[config.mk]
export PLATFORM = ihp-sg13g2
export DESIGN_NAME = fetch_stage
export DESIGN_NICKNAME = d
export VERILOG_FILES = /design/src/rtl/cpu_pkg.sv /design/src/rtl/fetch_queue.sv /design/src/rtl/fetch_stage.sv
export SDC_FILE = /design/constraint.sdc
export NUM_CORES = 1
export LEC_CHECK = 0
export BUFFER_PORTS_ARGS = -buffer_cell sg13g2_buf_2
export CAP_MARGIN = 20
export CORE_ASPECT_RATIO = 2
export CORE_MARGIN = 35
export CORE_UTILIZATION = 36
export DETAILED_ROUTE_END_ITERATION = 10
export PLACE_DENSITY = 0.65
export SLEW_MARGIN = 15
export SYNTH_ARGS = -nofsm -noshare
export SYNTH_HDL_FRONTEND = slang
export SYNTH_HIERARCHICAL = 1
export SYNTH_SLANG_ARGS = --single-unit
[constraint.sdc]
create_clock -name clk -period 4.15 [get_ports clk]
set_input_delay 0.83 -clock clk [delete_from_list [all_inputs] [get_ports clk]]
set_output_delay 0.83 -clock clk [all_outputs]
set_load 0.02 [all_outputs]
[src/rtl/cpu_pkg.sv]
// rtl/cpu_pkg.sv - shared CPU front-end types and constants
package cpu_pkg;

  localparam int XLEN = 32;

  localparam logic [XLEN-1:0] PC_STEP = XLEN'(4);

  // Fetch-to-decode packet; also the payload type of the downstream skid buffer.
  typedef struct packed {
    logic [XLEN-1:0] pc;
    logic [XLEN-1:0] instr;
  } fetch_pkt_t;

  // Instructions are word aligned, so redirect targets drop their low bits.
  function automatic logic [XLEN-1:0] align_pc(input logic [XLEN-1:0] pc);
    return {pc[XLEN-1:2], 2'b00};
  endfunction

endpackage

[src/rtl/fetch_queue.sv]
// rtl/fetch_queue.sv - in-order circular buffer pairing fetch PCs with returned instructions
module fetch_queue
  import cpu_pkg::*;
#(
  parameter int DEPTH = 2,
  localparam int PTR_W = $clog2(DEPTH),
  localparam int CNT_W = $clog2(DEPTH + 1)
) (
  input  logic             clk,
  input  logic             reset,
  input  logic             flush_i,
  input  logic             alloc_i,
  input  logic [XLEN-1:0]  alloc_pc_i,
  input  logic             fill_i,
  input  logic [XLEN-1:0]  fill_instr_i,
  input  logic             pop_i,
  output logic [XLEN-1:0]  head_pc_o,
  output logic [XLEN-1:0]  head_instr_o,
  output logic             head_filled_o,
  output logic [CNT_W-1:0] count_o,
  output logic [CNT_W-1:0] unfilled_o
);

  logic [XLEN-1:0]  pc_mem   [DEPTH];
  logic [XLEN-1:0]  instr_mem[DEPTH];
  logic [DEPTH-1:0] filled_q;
  logic [PTR_W-1:0] alloc_ptr_q;
  logic [PTR_W-1:0] fill_ptr_q;
  logic [PTR_W-1:0] head_ptr_q;
  logic [CNT_W-1:0] count_q;
  logic [CNT_W-1:0] unfilled_q;

  // Pointer, occupancy and filled-flag bookkeeping; a flush empties everything at once.
  always_ff @(posedge clk or posedge reset) begin
    if (reset) begin
      filled_q    <= '0;
      alloc_ptr_q <= '0;
      fill_ptr_q  <= '0;
      head_ptr_q  <= '0;
      count_q     <= '0;
      unfilled_q  <= '0;
    end else if (flush_i) begin
      filled_q    <= '0;
      alloc_ptr_q <= '0;
      fill_ptr_q  <= '0;
      head_ptr_q  <= '0;
      count_q     <= '0;
      unfilled_q  <= '0;
    end else begin
      // The alloc slot is free and the fill slot is allocated, so they never collide.
      if (alloc_i) begin
        filled_q[alloc_ptr_q] <= 1'b0;
        alloc_ptr_q           <= alloc_ptr_q + PTR_W'(1);
      end
      if (fill_i) begin
        filled_q[fill_ptr_q] <= 1'b1;
        fill_ptr_q           <= fill_ptr_q + PTR_W'(1);
      end
      if (pop_i) begin
        head_ptr_q <= head_ptr_q + PTR_W'(1);
      end
      count_q    <= count_q + CNT_W'(alloc_i) - CNT_W'(pop_i);
      unfilled_q <= unfilled_q + CNT_W'(alloc_i) - CNT_W'(fill_i);
    end
  end

  // Payload storage needs no reset: the filled flags and count gate its visibility.
  always_ff @(posedge clk) begin
    if (alloc_i) begin
      pc_mem[alloc_ptr_q] <= alloc_pc_i;
    end
    if (fill_i) begin
      instr_mem[fill_ptr_q] <= fill_instr_i;
    end
  end

  assign head_pc_o     = pc_mem[head_ptr_q];
  assign head_instr_o  = instr_mem[head_ptr_q];
  assign head_filled_o = filled_q[head_ptr_q];
  assign count_o       = count_q;
  assign unfilled_o    = unfilled_q;

endmodule

[src/rtl/fetch_stage.sv]
// rtl/fetch_stage.sv - instruction fetch: PC generation, request issue, redirect and stale-response dropping
module fetch_stage
  import cpu_pkg::*;
#(
  parameter logic [XLEN-1:0] RESET_PC     = '0,
  parameter int              MAX_INFLIGHT = 2
) (
  input  logic            clk,
  input  logic            reset,
  input  logic            redirect_valid,
  input  logic [XLEN-1:0] redirect_pc,
  output logic            imem_req_valid,
  input  logic            imem_req_ready,
  output logic [XLEN-1:0] imem_req_addr,
  input  logic            imem_rsp_valid,
  input  logic [XLEN-1:0] imem_rsp_data,
  output logic            fetch_valid,
  input  logic            fetch_ready,
  output fetch_pkt_t      fetch_pkt
);

  localparam int CNT_W = $clog2(MAX_INFLIGHT + 1);

  logic [XLEN-1:0]  pc_q, pc_d;
  logic [CNT_W-1:0] drop_q, drop_d;

  logic [XLEN-1:0]  head_pc;
  logic [XLEN-1:0]  head_instr;
  logic             head_filled;
  logic [CNT_W-1:0] count;
  logic [CNT_W-1:0] unfilled;
  logic [CNT_W:0]   credits_used;

  logic req_fire;
  logic rsp_drop;
  logic rsp_fill;
  logic pop;

  // Credits come from registered counts only, so a same-cycle pop frees nothing until next cycle.
  assign credits_used   = {1'b0, count} + {1'b0, drop_q};
  assign imem_req_valid = !reset && !redirect_valid &&
                          (credits_used < (CNT_W + 1)'(MAX_INFLIGHT));
  assign imem_req_addr  = pc_q;
  assign req_fire       = imem_req_valid && imem_req_ready;

  // Responses owed to squashed requests come first and are swallowed here.
  assign rsp_drop = imem_rsp_valid && (drop_q != '0);
  assign rsp_fill = imem_rsp_valid && (drop_q == '0) && !redirect_valid;

  assign fetch_valid = !reset && (count != '0) && head_filled && !redirect_valid;
  assign pop         = fetch_valid && fetch_ready;
  assign fetch_pkt   = reset ? '0 : fetch_pkt_t'{pc: head_pc, instr: head_instr};

  fetch_queue #(
    .DEPTH (MAX_INFLIGHT)
  ) u_queue (
    .clk           (clk),
    .reset         (reset),
    .flush_i       (redirect_valid),
    .alloc_i       (req_fire),
    .alloc_pc_i    (pc_q),
    .fill_i        (rsp_fill),
    .fill_instr_i  (imem_rsp_data),
    .pop_i         (pop),
    .head_pc_o     (head_pc),
    .head_instr_o  (head_instr),
    .head_filled_o (head_filled),
    .count_o       (count),
    .unfilled_o    (unfilled)
  );

  // Next PC and drop count; a redirect turns every unfilled entry into a future drop.
  always_comb begin
    pc_d   = pc_q;
    drop_d = drop_q;
    if (redirect_valid) begin
      pc_d = align_pc(redirect_pc);
      // A coincident response consumes either an old drop or one of the unfilled entries.
      drop_d = drop_q + unfilled - CNT_W'(imem_rsp_valid);
    end else begin
      if (req_fire) begin
        pc_d = pc_q + PC_STEP;
      end
      if (rsp_drop) begin
        drop_d = drop_q - CNT_W'(1);
      end
    end
  end

  // PC and drop-count registers.
  always_ff @(posedge clk or posedge reset) begin
    if (reset) begin
      pc_q   <= RESET_PC;
      drop_q <= '0;
    end else begin
      pc_q   <= pc_d;
      drop_q <= drop_d;
    end
  end

  a_rsp_expected : assert property (@(posedge clk) disable iff (reset)
    imem_rsp_valid |-> (({1'b0, unfilled} + {1'b0, drop_q}) != '0));

  a_occupancy : assert property (@(posedge clk) disable iff (reset)
    count <= CNT_W'(MAX_INFLIGHT));

  a_pkt_stable : assert property (@(posedge clk) disable iff (reset)
    (fetch_valid && !fetch_ready) |=> $stable(fetch_pkt));

endmodule
# Word-level counts from Yosys, hierarchy flattened
# Memory sizes are Yosys's and may differ from the RTL's.
# Index checks and enable logic that the tools add are counted.
# totals
memories	2
ramBits	128
inputBits	70
elab_cells	79
ff_bits	43
# memory_table
memory	depth	word_bits	rd	rd_clocked_by_memory_dff	wr	line	text
u_queue.instr_mem	2	32	1	0	1	fetch_queue.sv:25	logic [XLEN-1:0] instr_mem[DEPTH];
u_queue.pc_mem	2	32	1	0	1	fetch_queue.sv:24	logic [XLEN-1:0] pc_mem [DEPTH];
# classes
bitwise_logic	3
add_sub_neg	12
n_lt_le_gt_ge	6
muxes	27
n_reduce_logical	21
# ops
operator	n
$mux 32	2
$mux 64	1
$add 32x3->32 const B	1
$mux 2	8
$mux 1	14
$logic_and 1x1->1	12
$reduce_bool 2->1	6
$lt 1x2->1 const B	3
$sub 2x1->2	3
$add 2x1->2	2
$add 1x1->1 const B	3
$add 2x2->3	1
$lt 3x2->1 const B	1
$add 2x2->2	1
$and 2x2->2	1
$demux 1 s1	2
$ge 1x1->1 const B	2
$logic_not 1->1	2
$logic_not 2->1	1
$not 2->2	1
$or 2x2->2	1
$sub 2x1->2 const B	1

# Logic depth before layout (Yosys ltp)
# Gate-level depths: netlist of run 1.
# logic_depth
depth_word	11
mapped_depth	12

# By module
# The synthesis of run 1 kept the hierarchy.
# by_module_without_submodules
mod	area_per_inst_um2	instances	cells_each	seq_area_each_um2
fetch_queue	11305.5	1	392	6711.5
fetch_stage	4482.8	1	343	1567.6

# Least setup slack after synthesis of run 1
# No wires, ideal clock.
# synth_timing
path_kind	in2out
startpoint	input port redirect_valid
endpoint	output port fetch_valid
required_time_ps	3320
path_buffers	2
t_arrival_ps	1414
path_stages	3
slack_ps	1906
path_cell_list	buf_4 buf_1 nor4_1
# synth_via
elab_chain_cells	2
# synth_rtl
element	line	text
start, declared	fetch_stage.sv:10	input logic redirect_valid,
$logic_not 1->1	fetch_stage.sv:50	assign fetch_valid = !reset && (count != '0) && head_filled && !redirect_valid;
$logic_and 1x1->1	fetch_stage.sv:50	
end, declared	fetch_stage.sv:17	output logic fetch_valid,
# No other way between the ends.

==> impl_metrics.py, run 1 <==
metrics = {
    "outcome": {
        "status": "finished, violations left",
        "violations": "fanout limit",
    },
    "die": {
        "die_w_um": 218,
        "num_rows": 77,
        "num_io_pins": 168,
        "initial_core_util_pct": 36.7,
        "dieHeight_um": 366,
        "tapCellCount": 0,
        "dieArea_um2": 79900,
        "core_area_um2": 43000,
    },
    "timing": {
        "setup_tns_ns": 0,
        "fin_skew_ns": 0.0143,
        "tightestPinTransition_ns": 0.494,
        "finalSetupViolCount": 0,
        "finalCritPeriodShare_pct": 63.1,
        "finalHoldViolations": 0,
        "drv_slew": 0,
        "timing.fmax_mhz": 382,
        "drv_fanout": 1,
        "period_needed_ns": 2.62,
        "rsz0062_at_grt": "false",
        "relSlewSlack_pct": 80.3,
    },
    "clock_tree": {
        "post-cts-setup-buffer-count": 0,
        "htreeDepth": 5,
        "postCtsResizedCells": 0,
        "cts.sinks": 169,
        "ctsRootBufferMaster": "buf_16",
        "postCtsHoldBufs": 0,
        "cts_tree": "built",
        "cts_buffer_depth": 3,
        "path_clk_slew_ns": 0.02,
        "clk-insertion-delay-late_ns": 0.30,
        "numCtsBuffers": 49,
    },
    "power_and_ir_drop": {
        "p_leak_nw": 1580,
        "power.total_w": 0.00674,
        "power.density_nw_per_um2": 337,
        "worst_ir_drop_vdd_mv": 4.44,
    },
    "detailed_routing": {
        "drtIter0Drc": 224,
        "totalWireLength_um": 34100,
        "via_count": 6249,
        "vias_per_cell": 5.66,
        "wire_per_inst_um": 30.9,
        "drc": 0,
        "ant_nets": 0,
        "firstDrtPassIters": 4,
    },
    "job": {
        "maxCapViolCount": 0,
    },
    "grt": {
        "grt_max_degree": 17,
        "overflow": 0,
        "grt.total_usage_pct": 5.73,
        "antenna_found_initial": 0,
        "grt_pass1_vias": 6732,
        "grt_pass1_wl_um": 50800,
    },
    "setup_path": {
        "crit_buf_inv": 5,
        "crit_fanout": 8,
        "crit_path_start_kind": "input pin",
        "cp_common_cell": "buf_1",
        "crit_type": "input pin to output port",
        "end_kind": "output port",
        "crit_arrival_ns": 1.79,
        "critical-path-top-delay-family": "buffers and inverters",
        "worstPathCellList": "buf_2, buf_1, buf_1, buf_1, nor2b_1, buf_2",
        "crit_path_max_incr_delay_ns": 0.22,
        "slowest_stage": "buf_1",
        "required_ns": 3.32,
    },
    "layout": {
        "nets": 1167,
        "final_cell_count_no_fill": 1104,
        "multi_input_area_um2": 6440,
        "diodes": 0,
        "areaGrowthSynthToFinish_pct": 26.9,
        "drive_above_1_share_pct": 20.1,
        "num-fill-cells": 2463,
        "fin_area_um2": 20000,
        "seq_area_um2": 8280,
    },
    "synth": {
        "synth_area_um2": 15800,
        "synthCells": 735,
        "yosysWarnings": 4,
        "yosys_register_bits": 169,
        "avgSynthCellArea_um2": 21.5,
        "yosysUniqueCellTypes": 36,
        "yosysSeqAreaShare_pct": 52.4,
    },
    "place": {
        "gp_congestion": 0.539,
        "dp_cells": 1046,
        "portBuffers": 163,
        "dpl.hpwl_um": 26600,
        "placedInstanceArea_um2": 17800,
    },
    "min_path": {
        "worstHoldPathType": "register to register",
    },
}
registers in the layout, summed over array words and instances (netlist names):
name                 count
u_queue/pc_mem          64
u_queue/alloc_ptr_q      1
u_queue/fill_ptr_q       1
u_queue/filled_q         2
u_queue/unfilled_o       2
u_queue/instr_mem       64
u_queue/head_ptr_q       1
drop_q                   2
imem_req_addr           30
u_queue/count_o          2
final timing paths:
check	end	slack [ns]	cells after the start	startpoint
min reg2reg	u_queue/instr_mem[0][12]$_DFFE_PP_	0.31	1	u_queue/instr_mem[0][12]$_DFFE_PP_
min	u_queue/instr_mem[0][12]$_DFFE_PP_	0.31	1	u_queue/instr_mem[0][12]$_DFFE_PP_
min in group asynchronous	u_queue/unfilled_o[1]$_DFF_PP0_	1.08	3	reset
max reg2reg	imem_req_addr[31]$_DFFE_PP0P_	2.18	5	imem_req_addr[2]$_DFFE_PP0P_
max	fetch_pkt[20]	1.53	6	reset
max in group asynchronous	imem_req_addr[11]$_DFFE_PP0P_	2.39	5	reset
cell type report:
cell class | count | share of cell area [%]
clock inverter | 9 | 0.245
timing repair buffer | 230 | 9.81
sequential | 169 | 41.3
inverter | 18 | 0.498
clock buffer | 49 | 11.1
multi-input combinational | 495 | 32.2
tie | 134 | 4.86
routing by layer:
layer | vias up | wire length, µm | GRT usage (%) | share of wire (%)
Metal1 | 3305 | - | - | -
Metal2 | 2852 | 17200 | 13.6 | 51
Metal3 | 90 | 16300 | 9.64 | 48
Metal4 | 2 | 589 | 0.0486 | 1.7
Metal5 | - | 5 | 0 | 0.015
report_power, final:
part           internal [W]  switching (W)
Combinational      0.000703       0.000474
Clock               0.00172       0.000643
Sequential          0.00299       0.000216
synthesized netlist by cell type (all sizes together):
master	count	area share, %
or4	2	0.18
nand3	29	1.7
nand3b	6	0.48
mux2	198	23
nand4	8	0.55
dfrbpq	169	52
o21ai	24	1.4
and2	7	0.40
nor3	9	0.52
xor2	5	0.46
nor2	28	1.3
nand2	34	1.6
nand2b	9	0.52
a221oi	2	0.18
inv	18	0.63
tiehi	1	0.046
tielo	1	0.046
buf	51	6.0
nor2b	77	4.5
nor4	11	0.90
and4	1	0.092
and3	3	0.24
xnor2	12	1.1
or3	1	0.080
a22oi	18	1.2
a21oi	11	0.63
kinds of logic after synthesis:
family	share of synthesized area (%)
buf+inv	6.68
flops	52.4
mux	22.8
xor+xnor	1.56
simple gates	13.0
other cells	0.0919
compound gates	3.43
placed cells by master, fill, tap and decap left out:
cell / n
nor3_1: 9
and2_1: 7
xnor2_1: 12
nor2b_2: 2
and4_1: 1
dfrbpq_1: 169
or4_1: 2
nand2b_1: 9
mux2_1: 196
nand2_1: 32
tiehi: 128
buf_16: 49
or3_1: 1
a22oi_1: 18
a21oi_1: 11
nor2_1: 27
mux2_2: 2
o21ai_1: 24
nand3b_1: 6
a221oi_1: 2
nor2_2: 1
nor4_2: 2
nor4_1: 9
tielo: 6
nor2b_1: 75
nand2_2: 2
nand3_1: 29
buf_1: 67
inv_2: 1
and3_1: 3
xor2_1: 5
nand4_1: 8
buf_2: 163
inv_1: 26
stage by stage:
stage | utilization, % | hold slack [ns] | setup WS, ns
2_1_floorplan | - | 0.278 | 1.91
3_3_place_gp | 41.3 | 0.289 | 1.51
3_5_place_dp | 41.3 | 0.309 | 1.47
4_1_cts | 46.5 | 0.317 | 1.46
5_1_grt | 46.5 | 0.321 | 1.37
6_report | 46.5 | 0.313 | 1.53
(Power assumes the default switching activity.)
==> inputs of run 2 (changes only) <==
- PLACE_DENSITY: 0.65 -> 0.67
- clock period: 4.15 -> 2.21 ns (I/O delays scaled with it)
==> run 2 against run 1 <==
Register-to-register slack worse by 1.6 ns. Hold slack worse by 0.0067 ns. Combinational power up 88%. Wire length down 1.0%. Sequential power up 88%. Count of clock-buffer cells in the layout unchanged. The flow still finishes with violations (fanout limit). Flip-flop and latch count unchanged. Setup slack worse by 1.3 ns. Highest routed layer is now Metal4. Critical endpoint is now fetch_pkt[33]. Cell count up 1.0%. Via count up 0.22%. Global-route usage down 0.13 points.
==> impl_metrics.py, run 2 (synthesis results as in run 1) <==
metrics = {
    "timing": {
        "period_needed_ns": 1.95,
        "timing.fmax_mhz": 513,
        "finalCritPeriodShare_pct": 88.2,
        "setup_tns_ns": 0,
        "finalSetupViolCount": 0,
        "fin_hold_ws_ns": 0.307,
        "finalHoldViolations": 0,
        "fin_skew_ns": 0.0106,
        "rsz0062_at_grt": "false",
        "tightestPinTransition_ns": 0.326,
        "relSlewSlack_pct": 87.0,
        "drv_fanout": 1,
        "drv_slew": 0,
    },
    "detailed_routing": {
        "firstDrtPassIters": 4,
        "via_count": 6263,
        "wire_per_inst_um": 30.3,
        "drtIter0Drc": 247,
        "totalWireLength_um": 33800,
        "vias_per_cell": 5.62,
        "ant_nets": 0,
        "drc": 0,
    },
    "power_and_ir_drop": {
        "intPower_w": 0.0102,
        "worst_ir_drop_vdd_mv": 8.22,
        "p_leak_nw": 1580,
        "power.density_nw_per_um2": 628,
        "power.total_w": 0.0127,
        "power_frac_seq_pct": 47.6,
        "p_switching_w": 0.00248,
        "p_clk_share_pct": 34.9,
        "switching_share_pct": 19.6,
        "combPwrFrac_pct": 17.6,
    },
    "setup_path": {
        "rrSetupSlack_ns": 0.58,
        "crit_fanout": 8,
        "reg2reg_to": "imem_req_addr[28]$_DFFE_PP0P_",
        "end_kind": "output port",
        "reg2regPathDepth": 6,
        "crit_type": "register to output port",
        "required_ns": 1.77,
        "crit_path_start_kind": "register",
        "regToRegStartpoint": "imem_req_addr[3]$_DFFE_PP0P_",
        "crit_arrival_ns": 1.51,
    },
    "clock_tree": {
        "clk-insertion-delay-late_ns": 0.29,
        "post-cts-setup-buffer-count": 0,
        "cts_buffer_depth": 3,
        "postCtsResizedCells": 0,
        "cts_tree": "built",
        "ctsRootBufferMaster": "buf_16",
        "htreeDepth": 5,
        "path_clk_slew_ns": 0.02,
        "postCtsHoldBufs": 0,
        "numCtsBuffers": 49,
        "cts.sinks": 169,
    },
    "die": {
        "num_io_pins": 168,
        "dieArea_um2": 79900,
        "dieHeight_um": 366,
        "tapCellCount": 0,
        "die_w_um": 218,
        "num_rows": 77,
        "core_area_um2": 43000,
        "initial_core_util_pct": 36.7,
    },
    "grt": {
        "grt_use_metal3_pct": 9.25,
        "gr-usage-metal2_pct": 13.5,
        "antenna_found_initial": 0,
        "busiest_layer": "Metal2",
        "grt_pass1_vias": 6699,
        "grt_max_degree": 17,
        "grtUsagemetal4_pct": 0.0648,
        "overflow": 0,
        "grt_pass1_wl_um": 49800,
        "grt.total_usage_pct": 5.60,
    },
    "min_path": {
        "worstHoldPathType": "register to register",
        "hold_path_startpoint": "u_queue/filled_q[1]$_DFF_PP0_",
        "hold_end": "u_queue/filled_q[1]$_DFF_PP0_",
        "holdPathStages": 2,
    },
    "job": {
        "maxCapViolCount": 0,
    },
    "layout": {
        "final_cell_mix": "mux2_1, buf_2, dfrbpq_1, tiehi, nor2b_1",
        "drive_above_1_share_pct": 21.2,
        "nets": 1178,
        "areaGrowthSynthToFinish_pct": 27.6,
        "diodes": 0,
        "post-route-util_pct": 46.8,
        "final_common_cell": "mux2_1",
    },
    "outcome": {
        "violations": "fanout limit",
        "status": "finished, violations left",
    },
    "place": {
        "dpl.hpwl_um": 27000,
        "gp_congestion": 0.518,
        "portBuffers": 163,
    },
}
-- run 2: critical path: stages, from the launching register on --
cell and delay, ns:
dfrbpq_1 0.32, buf_2 0.23, buf_1 0.26, mux2_1 0.22, nor2b_1 0.08, buf_2 0.11
-- run 2: area by class of cell --
type,instances,area (µm²)
fillers,2465,22900
flip-flops and latches,169,8280
clock inverters,9,49.0
tie cells,134,973
multi-input cells,495,6440
inverters,18,99.8
clock buffers,49,2220
repair buffers,241,2090
-- run 2: power groups by stage --
stage	combinational [W]	clock [W]	sequential [W]
6_report	0.00222	0.00441	0.00602
5_1_grt	0.00243	0.00461	0.00612
4_1_cts	0.00227	0.00447	0.00604
3_5_place_dp	0.00225	0	0.00606
3_3_place_gp	0.00222	0	0.00602
2_1_floorplan	0.00168	0	0.00596
-- run 2: worst max-delay path by stage --
stage	start	to	cells past startpoint	slack (ns)
after floorplan	redirect_valid	u_queue/pc_mem[0][25]$_DFFE_PP_	12	0.48
after global routing	u_queue/head_ptr_q$_DFFE_PP0P_	fetch_pkt[18]	5	0.12
after detailed placement	redirect_valid	u_queue/pc_mem[0][11]$_DFFE_PP_	8	0.35
after CTS	u_queue/head_ptr_q$_DFFE_PP0P_	fetch_pkt[18]	5	0.19
after global placement	redirect_valid	u_queue/pc_mem[0][12]$_DFFE_PP_	8	0.35
final	u_queue/head_ptr_q$_DFFE_PP0P_	fetch_pkt[33]	5	0.26
-- run 2: metrics by stage --
| step | setup slack (ns) | area [µm²] | cells |
|---|---|---|---|
| finish | 0.261 | 20200 | 1115 |
| floorplan | 0.481 | 16700 | 867 |
| global placement | 0.351 | 17900 | 1057 |
| global route | 0.118 | 20200 | 1115 |
| CTS | 0.194 | 20200 | 1115 |
| detailed placement | 0.349 | 17900 | 1057 |
-- run 2: per-layer routing --
metal,wire length (µm),vias to the layer above
Metal1,-,3320
Metal5,0,-
Metal2,17500,2823
Metal3,15500,120
Metal4,769,0
